==> src/rtl/add_round_key_stage.sv <==
// AddRoundKey stage of an iterative AES-128 encryptor: XORs each beat with the
// current round key and expands the next round key on the fly.
module add_round_key_stage #(
    parameter int NR = 10
) (
    input  logic         clk,
    input  logic         rst_n,
    input  logic         key_load,
    input  logic [127:0] key_in,
    input  logic         in_valid,
    output logic         in_ready,
    input  logic [127:0] in_state,
    output logic         out_valid,
    input  logic         out_ready,
    output logic [127:0] out_state,
    output logic [3:0]   out_round,
    output logic         out_last
);

    localparam logic [3:0] LAST_ROUND = 4'(NR);

    logic         key_valid;
    logic [3:0]   round;
    logic [127:0] rk;
    logic [127:0] key0;
    logic [127:0] next_rk;
    logic         accept;

    function automatic logic [7:0] xtime(input logic [7:0] a);
        return {a[6:0], 1'b0} ^ (a[7] ? 8'h1b : 8'h00);
    endfunction

    function automatic logic [7:0] gf_mul(input logic [7:0] a, input logic [7:0] b);
        logic [7:0] p;
        logic [7:0] x;
        p = 8'h00;
        x = a;
        for (int i = 0; i < 8; i++) begin
            if (b[i]) p = p ^ x;
            x = xtime(x);
        end
        return p;
    endfunction

    // Forward S-box computed as the GF(2^8) inverse (a^254) followed by the affine map.
    function automatic logic [7:0] sbox(input logic [7:0] a);
        logic [7:0] sq;
        logic [7:0] inv;
        sq  = a;
        inv = 8'h01;
        for (int i = 1; i < 8; i++) begin
            sq  = gf_mul(sq, sq);
            inv = gf_mul(inv, sq);
        end
        return inv ^ {inv[6:0], inv[7]} ^ {inv[5:0], inv[7:6]}
                   ^ {inv[4:0], inv[7:5]} ^ {inv[3:0], inv[7:4]} ^ 8'h63;
    endfunction

    function automatic logic [7:0] rcon(input logic [3:0] r);
        logic [7:0] c;
        case (r)
            4'd1:    c = 8'h01;
            4'd2:    c = 8'h02;
            4'd3:    c = 8'h04;
            4'd4:    c = 8'h08;
            4'd5:    c = 8'h10;
            4'd6:    c = 8'h20;
            4'd7:    c = 8'h40;
            4'd8:    c = 8'h80;
            4'd9:    c = 8'h1b;
            4'd10:   c = 8'h36;
            default: c = 8'h00;
        endcase
        return c;
    endfunction

    // One key-schedule step; the word holding bytes 12..15 is rotated so byte 13 leads.
    always_comb begin
        logic [31:0] t;
        logic [31:0] n0;
        logic [31:0] n1;
        logic [31:0] n2;
        logic [31:0] n3;
        t  = {sbox(rk[103:96]), sbox(rk[127:120]), sbox(rk[119:112]),
              sbox(rk[111:104]) ^ rcon(round + 4'd1)};
        n0 = rk[31:0]   ^ t;
        n1 = rk[63:32]  ^ n0;
        n2 = rk[95:64]  ^ n1;
        n3 = rk[127:96] ^ n2;
        next_rk = {n3, n2, n1, n0};
    end

    assign in_ready = key_valid & ~key_load & (~out_valid | out_ready);
    assign accept   = in_valid & in_ready;

    always_ff @(posedge clk or negedge rst_n) begin
        if (!rst_n) begin
            key_valid <= 1'b0;
            round     <= 4'd0;
            rk        <= '0;
            key0      <= '0;
            out_valid <= 1'b0;
            out_state <= '0;
            out_round <= 4'd0;
            out_last  <= 1'b0;
        end else if (key_load) begin
            key0      <= key_in;
            rk        <= key_in;
            round     <= 4'd0;
            key_valid <= 1'b1;
            out_valid <= 1'b0;
        end else if (accept) begin
            out_state <= in_state ^ rk;
            out_round <= round;
            out_last  <= (round == LAST_ROUND);
            out_valid <= 1'b1;
            if (round == LAST_ROUND) begin
                round <= 4'd0;
                rk    <= key0;
            end else begin
                round <= round + 4'd1;
                rk    <= next_rk;
            end
        end else if (out_ready) begin
            out_valid <= 1'b0;
        end
    end

endmodule

==> config.mk <==
export PLATFORM = ihp-sg13g2
export DESIGN_NAME = add_round_key_stage
export DESIGN_NICKNAME = d
export VERILOG_FILES = /design/src/rtl/add_round_key_stage.sv
export SDC_FILE = /design/constraint.sdc
export NUM_CORES = 2
export LEC_CHECK = 0
export BUFFER_PORTS_ARGS = -buffer_cell sg13g2_buf_2
export CAP_MARGIN = 20
export CORE_UTILIZATION = 66
export CTS_BUF_LIST = sg13g2_buf_8
export DETAILED_ROUTE_END_ITERATION = 7
export PLACE_DENSITY = 0.84
export SLEW_MARGIN = 20
export SYNTH_ARGS = -nofsm -noshare
export SYNTH_HDL_FRONTEND = slang
export SYNTH_SLANG_ARGS = --single-unit
==> constraint.sdc <==
create_clock -name clk -period 9.85 [get_ports clk]
set_input_delay 1.97 -clock clk [delete_from_list [all_inputs] [get_ports clk]]
set_output_delay 1.97 -clock clk [all_outputs]
set_load 0.01 [all_outputs]
Yosys cells after proc, flatten, opt, wreduce, memory -nomap -nowiden
Memories as Yosys holds them, arrays and structs flattened.
Cells that the tools add are included.
{ "totals": {"out_inout_bits": 135, "rom_bits": 128, "ff_bits": 395, "word_cells": 1623, "mem_count": 1, "input_bits": 261} }
{ "op_classes": {"add_sub_neg": 1, "n_mux": 821, "n_reduce_logical": 3, "n_eq_ne": 1, "n_bitwise": 788} }
{ "mem_list": {"columns": ["memory", "words", "word_bits", "read_ports", "rd_ports_with_merged_regs", "write_ports", "line", "rtl"], "rows": [
  ["(name not given)", 16, 8, 1, 0, 0, "61", "case (r)"]
]} }
{ "ops": {"columns": ["operator", "n"], "rows": [
  ["$mux 8", 420],
  ["$xor 8x8->8", 381],
  ["$xor 8x5->8", 364],
  ["$mux 5", 368],
  ["$mux 128", 3],
  ["$xor 128x128->128", 1],
  ["$xor 32x32->32", 4],
  ["$mux 4", 7],
  ["$mux 7", 4],
  ["$not 1->1 const A", 28],
  ["$mux 6", 4],
  ["$not 4->4", 4],
  ["$mux 3", 4],
  ["$mux 2", 4],
  ["$mux 1", 7],
  ["$add 4x1->4 const B", 1],
  ["$eq 4x4->1 const B", 1],
  ["$and 1x1->1", 3],
  ["$reduce_bool 3->1", 1],
  ["$not 1->1", 2],
  ["$reduce_and 2->1", 1],
  ["$reduce_bool 2->1", 1],
  ["$or 1x1->1", 1]
]} }

Depth between registers and ports, before layout
{ "depth": {"word_depth": 140, "depth_mapped": 81, "depth_no_buf": 54} }

Worst setup path after synthesis
OpenSTA, ideal clock, no wires.
{ "synth_path": {"kind": "register to register", "from": "register rk[115]", "to": "register rk[76]", "setup_slack_ps": 1210, "t_required_ps": 9714, "setup_ps": 136, "stages_incl_launch_ff": 78, "arrival_ps": 8505, "period_less_slack_ps": 8640, "n_path_buf": 24, "path_cell_list": "dfrbpq_1 -> buf_8 -> buf_16 -> inv_1 -> mux2_1 -> o21ai_1 -> buf_2 -> xor2_1 -> buf_4 -> xnor2_1 -> buf_4 -> nand3_1 -> buf_4 -> nand3_1 -> buf_2 -> nand2_2 -> buf_8 -> or4_1 -> [... 42 more ...] -> buf_2 -> a21o_1 -> buf_2 -> and2_1 -> buf_8 -> xor2_1 -> xnor2_1 -> a21oi_1 -> xor2_1 -> xnor2_1 -> xor2_1 -> xnor2_1 -> buf_2 -> xor2_1 -> xor2_1 -> nand2_1 -> o21ai_1 -> a221oi_1"} }
{ "synth_between": {"elab_chain_cells": 132, "word_cells_on_any_way": 389, "classes_between": "200 x mux; 189 x bitwise"} }
{ "synth_lines": {"columns": ["element", "line", "rtl"], "rows": [
  ["start, declared", "24", "logic [127:0] rk;"],
  ["start signal, assigned", "108", "rk <= key_in;"],
  ["start signal, assigned", "119", "rk <= key0;"],
  ["start signal, assigned", "122", "rk <= next_rk;"],
  ["$xor 8x5->8 / $mux 8 (equally long branches)", "30, 39", null],
  ["$xor 8x8->8 / $xor 8x5->8 (equally long branches)", "39, 30", null],
  ["$mux 8 / $xor 8x8->8 (equally long branches)", "39", "if (b[i]) p = p ^ x;"],
  ["$xor 8x8->8 / $mux 8 (equally long branches)", "39", null],
  ["$mux 8 / $xor 8x8->8 (equally long branches)", "39", null],
  ["$xor 8x8->8 / $mux 8 (equally long branches)", "39", null],
  ["$mux 8 / $xor 8x8->8 (equally long branches)", "39", null],
  ["$xor 8x8->8 / $mux 8 (equally long branches)", "39", null],
  ["[... 116 more ...]", null, null],
  ["$xor 8x8->8", "56", "^ {inv[4:0], inv[7:5]} ^ {inv[3:0], inv[7:4]} ^ 8'h63;"],
  ["$xor 8x8->8 *", "56", null],
  ["$xor 32x32->32 *", "86", "n0 = rk[31:0] ^ t;"],
  ["$xor 32x32->32 *", "87", "n1 = rk[63:32] ^ n0;"],
  ["$xor 32x32->32 *", "88", "n2 = rk[95:64] ^ n1;"],
  ["$mux 128 *", "117", "if (round == LAST_ROUND) begin"],
  ["$mux 128 *", "112", "end else if (accept) begin"],
  ["$mux 128 *", "106", "end else if (key_load) begin"]
]} }
Every way passes the cells marked *; elsewhere a longest branch is shown, timed or not. The select of a mux whose other input is x is not followed.
A chain may end at the register's enable or synchronous reset.

Worst setup path after layout
{ "layout_path": {"from": "register rk[97]", "to": "register rk[91]"} }
{ "layout_between": {"elab_chain_cells": 132, "word_cells_on_any_way": 389, "classes_between": "200 x mux; 189 x bitwise"} }
{ "layout_lines": {"columns": ["element", "line"], "rows": [
  ["$mux 8", "39"],
  ["$xor 8x8->8", "39"],
  ["$mux 8", "39"],
  ["$xor 8x8->8", "39"],
  ["$mux 8", "39"],
  ["$xor 8x8->8", "39"],
  ["$mux 8", "39"],
  ["$xor 8x8->8", "39"],
  ["[... 116 more ...]", null],
  ["$xor 8x8->8", "56"],
  ["$xor 8x8->8 *", "56"],
  ["$xor 32x32->32 *", "86"],
  ["$xor 32x32->32 *", "87"],
  ["$xor 32x32->32 *", "88"],
  ["$mux 128 *", "117"],
  ["$mux 128 *", "112"],
  ["$mux 128 *", "106"]
]} }
Marked as above.

==> qor.yml <==
outcome:
  status: "finished clean"
route:
  final_antenna_net_count: 0
  routed-via-count: 87360
  drc: 0
  drt-total-wl_um: 389300
  dr.pass1.iters: 6
  viasPerCell: 7.004
  wl_per_cell_um: 31.22
  drt_first_iter_violations: 9309
timing:
  finalSetupTns_ps: 0
  hold_viol_final: 0
  min_period_over_period: 0.9981
  fmax_mhz: 101.7
  slew_violations: 0
  period_needed_ps: 9832
  slew_headroom: 0.5770
  fin_skew_ps: 19.71
  rsz0062_at_grt: "true"
  holdWs_ps: 283.2
  drv_fanout: 0
  setup_viol: 0
  worstMarginPinSlew_ps: 1061
run:
  max_cap_viol_count: 0
grt:
  grt_pass1_wl_um: 551300
  gr-usage-all-layers: 0.1916
  grt_max_degree: 9
  antenna_found_initial: 2
  grt_pass1_vias: 76040
  globalRoute.totalOverflow: 0
critical_path:
  cpMaxStageDelayCell: "a221oi_1"
  crit_top_cell: "xnor2_1"
  slowest_delay_ps: 250
  path_class: "register to register"
  cp.arrival_ps: 10060
  critical_path_required_ps: 10080
  start_kind: "register"
  critPathBufInv: 15
  critPathMaxFanout: 7
  critical_path.top_delay_family: "XOR/XNOR gates"
  cp-end-kind: "register"
floorplan:
  nWellTaps: 0
  start_util: 0.6658
  rows: 119
  die_h_um: 488.2
  core_area_mm2: 0.2036
  die_w_um: 488.2
  die-area_mm2: 0.2383
  ios: 396
synth:
  ys.flop_type: "dfrbpq_1"
  yosys.cell_types.count: 41
  yosys_warnings: 1
  avgSynthCellArea_um2: 12.18
  ys_ff_latch: 395
  ys_seq_area_frac: 0.1428
  synthCells: 11130
  synth_area_mm2: 0.1356
  syn_nets: 11390
placement:
  hpwl_um: 302400
  gp_congestion: 0.6380
  placed_area_mm2: 0.1356
  io_buffers: 395
clocking:
  numClockSinks: 395
  cts-root-buf: "buf_8"
  cts_hold_buf: 0
  cts.path.max_buffers: 3
  clk_pin_slew_ps: 40
  clk_latency_ps: 370
  cts_made_buffers: 60
  cts_max_level: 3
  tritoncts: "done"
hold_path:
  min_path_type: "register to register"
layout:
  finalInstanceArea_mm2: 0.1459
  post-route-util: 0.7165
  drive_above_1_share: 0.09606
  nNetsFinal: 12720
  synthToLayoutAreaGrowth_pct: 7.616
layout by cell type, fill, tap and decap left out, types with 100 or more instances in the layout:
cell and count:
a21oi_1 509, nand2_1 1039, a21o_1 142, nand3_1 348, buf_1 1841, xor2_1 578
buf_2 790, buf_8 100, nor2_1 1173, and2_1 198, o21ai_1 793, mux2_1 337
dfrbpq_1 373, xnor2_1 2309, nand2b_1 156, nor2b_1 135, a221oi_1 169, nand4_1 100
inv_1 165, a22oi_1 276, nor3_1 252
cell type report:
type | instances | area, µm²
multi-input combinational | 9085 | 101400
fill | 9308 | 57730
timing repair buffer | 2743 | 22490
sequential | 395 | 19390
clock buffer | 66 | 1557
inverter | 177 | 985.2
clock inverter | 5 | 36.29
antenna | 1 | 5.443
metal layers:
layer | GRT usage | vias to the layer above | wire (µm)
Metal5 | 0.001885 | - | 3094
Metal4 | 0.03051 | 385 | 57790
Metal3 | 0.3009 | 7957 | 165100
Metal2 | 0.4481 | 39720 | 163400
Metal1 | - | 39300 | -
through the flow:
| stage | worst slack (ps) | std cells |
|---|---|---|
| CTS | 1.465 | 11840 |
| finish | 18.47 | 12470 |
| detailed placement | -989.9 | 11520 |
| global placement | -673.2 | 11520 |
| floorplan | 1210 | 11130 |
| global route | -575.8 | 12470 |
Yosys cell counts (267+ instances only):
cell         n  area, µm²
xnor2_1   2309      33520
nor2_1    1195       8673
nand2_1   1064       7722
o21ai_1    793       7194
buf_1      753       5465
xor2_1     578       8390
a21oi_1    533       4835
buf_2      426       3865
dfrbpq_1   395      19350
nand3_1    348       3157
mux2_1     347       6296
a22oi_1    276       2994
nor3_1     267       2422
logic make-up after synthesis:
logic type / Yosys count / share of synthesized area
xor gates and xnor gates: 2887 / 0.3092
muxes: 350 / 0.04729
DFF: 395 / 0.1428
buffers and inverters: 1648 / 0.1137
AOI/OAI and AO/OA: 1933 / 0.1443
and+or+nand+nor: 3915 / 0.2428
final timing paths:
kind | from | end | slack [ps] | depth (start not counted)
setup / recovery | rk[97] | rk[91] | 20 | 67
max in group asynchronous | rst_n | rk[91] | 5900 | 8
hold reg to reg | out_state[50] | out_state[50] | 280 | 2
min in group asynchronous | rst_n | rk[44] | 1940 | 1
hold / removal | out_state[50] | out_state[50] | 280 | 2
setup reg to reg | rk[97] | rk[91] | 20 | 67
tightest hold or removal path: stages (launching register included):
cell	delay [ps]
dfrbpq_1	180
nand2_1	40
o21ai_1	40
registers in the layout, summed over array words and instances, names as in the netlist:
signal,count
out_valid,1
round,4
key0,128
out_round,4
out_state,128
rk,128
out_last,1
key_valid,1
timing repair:
| action | in CTS | in global routing |
|---|---|---|
| endpoints found under the setup margin | 124 | 128 |
| setup buffers | 241 | 637 |
| pin swaps | 129 | 556 |
| resized for setup | 35 | 422 |
| gates cloned | 0 | 0 |
Power is left out: the tool's default activity adds up to more than one toggle a clock period on the data nets, which glitch-free logic cannot reach.
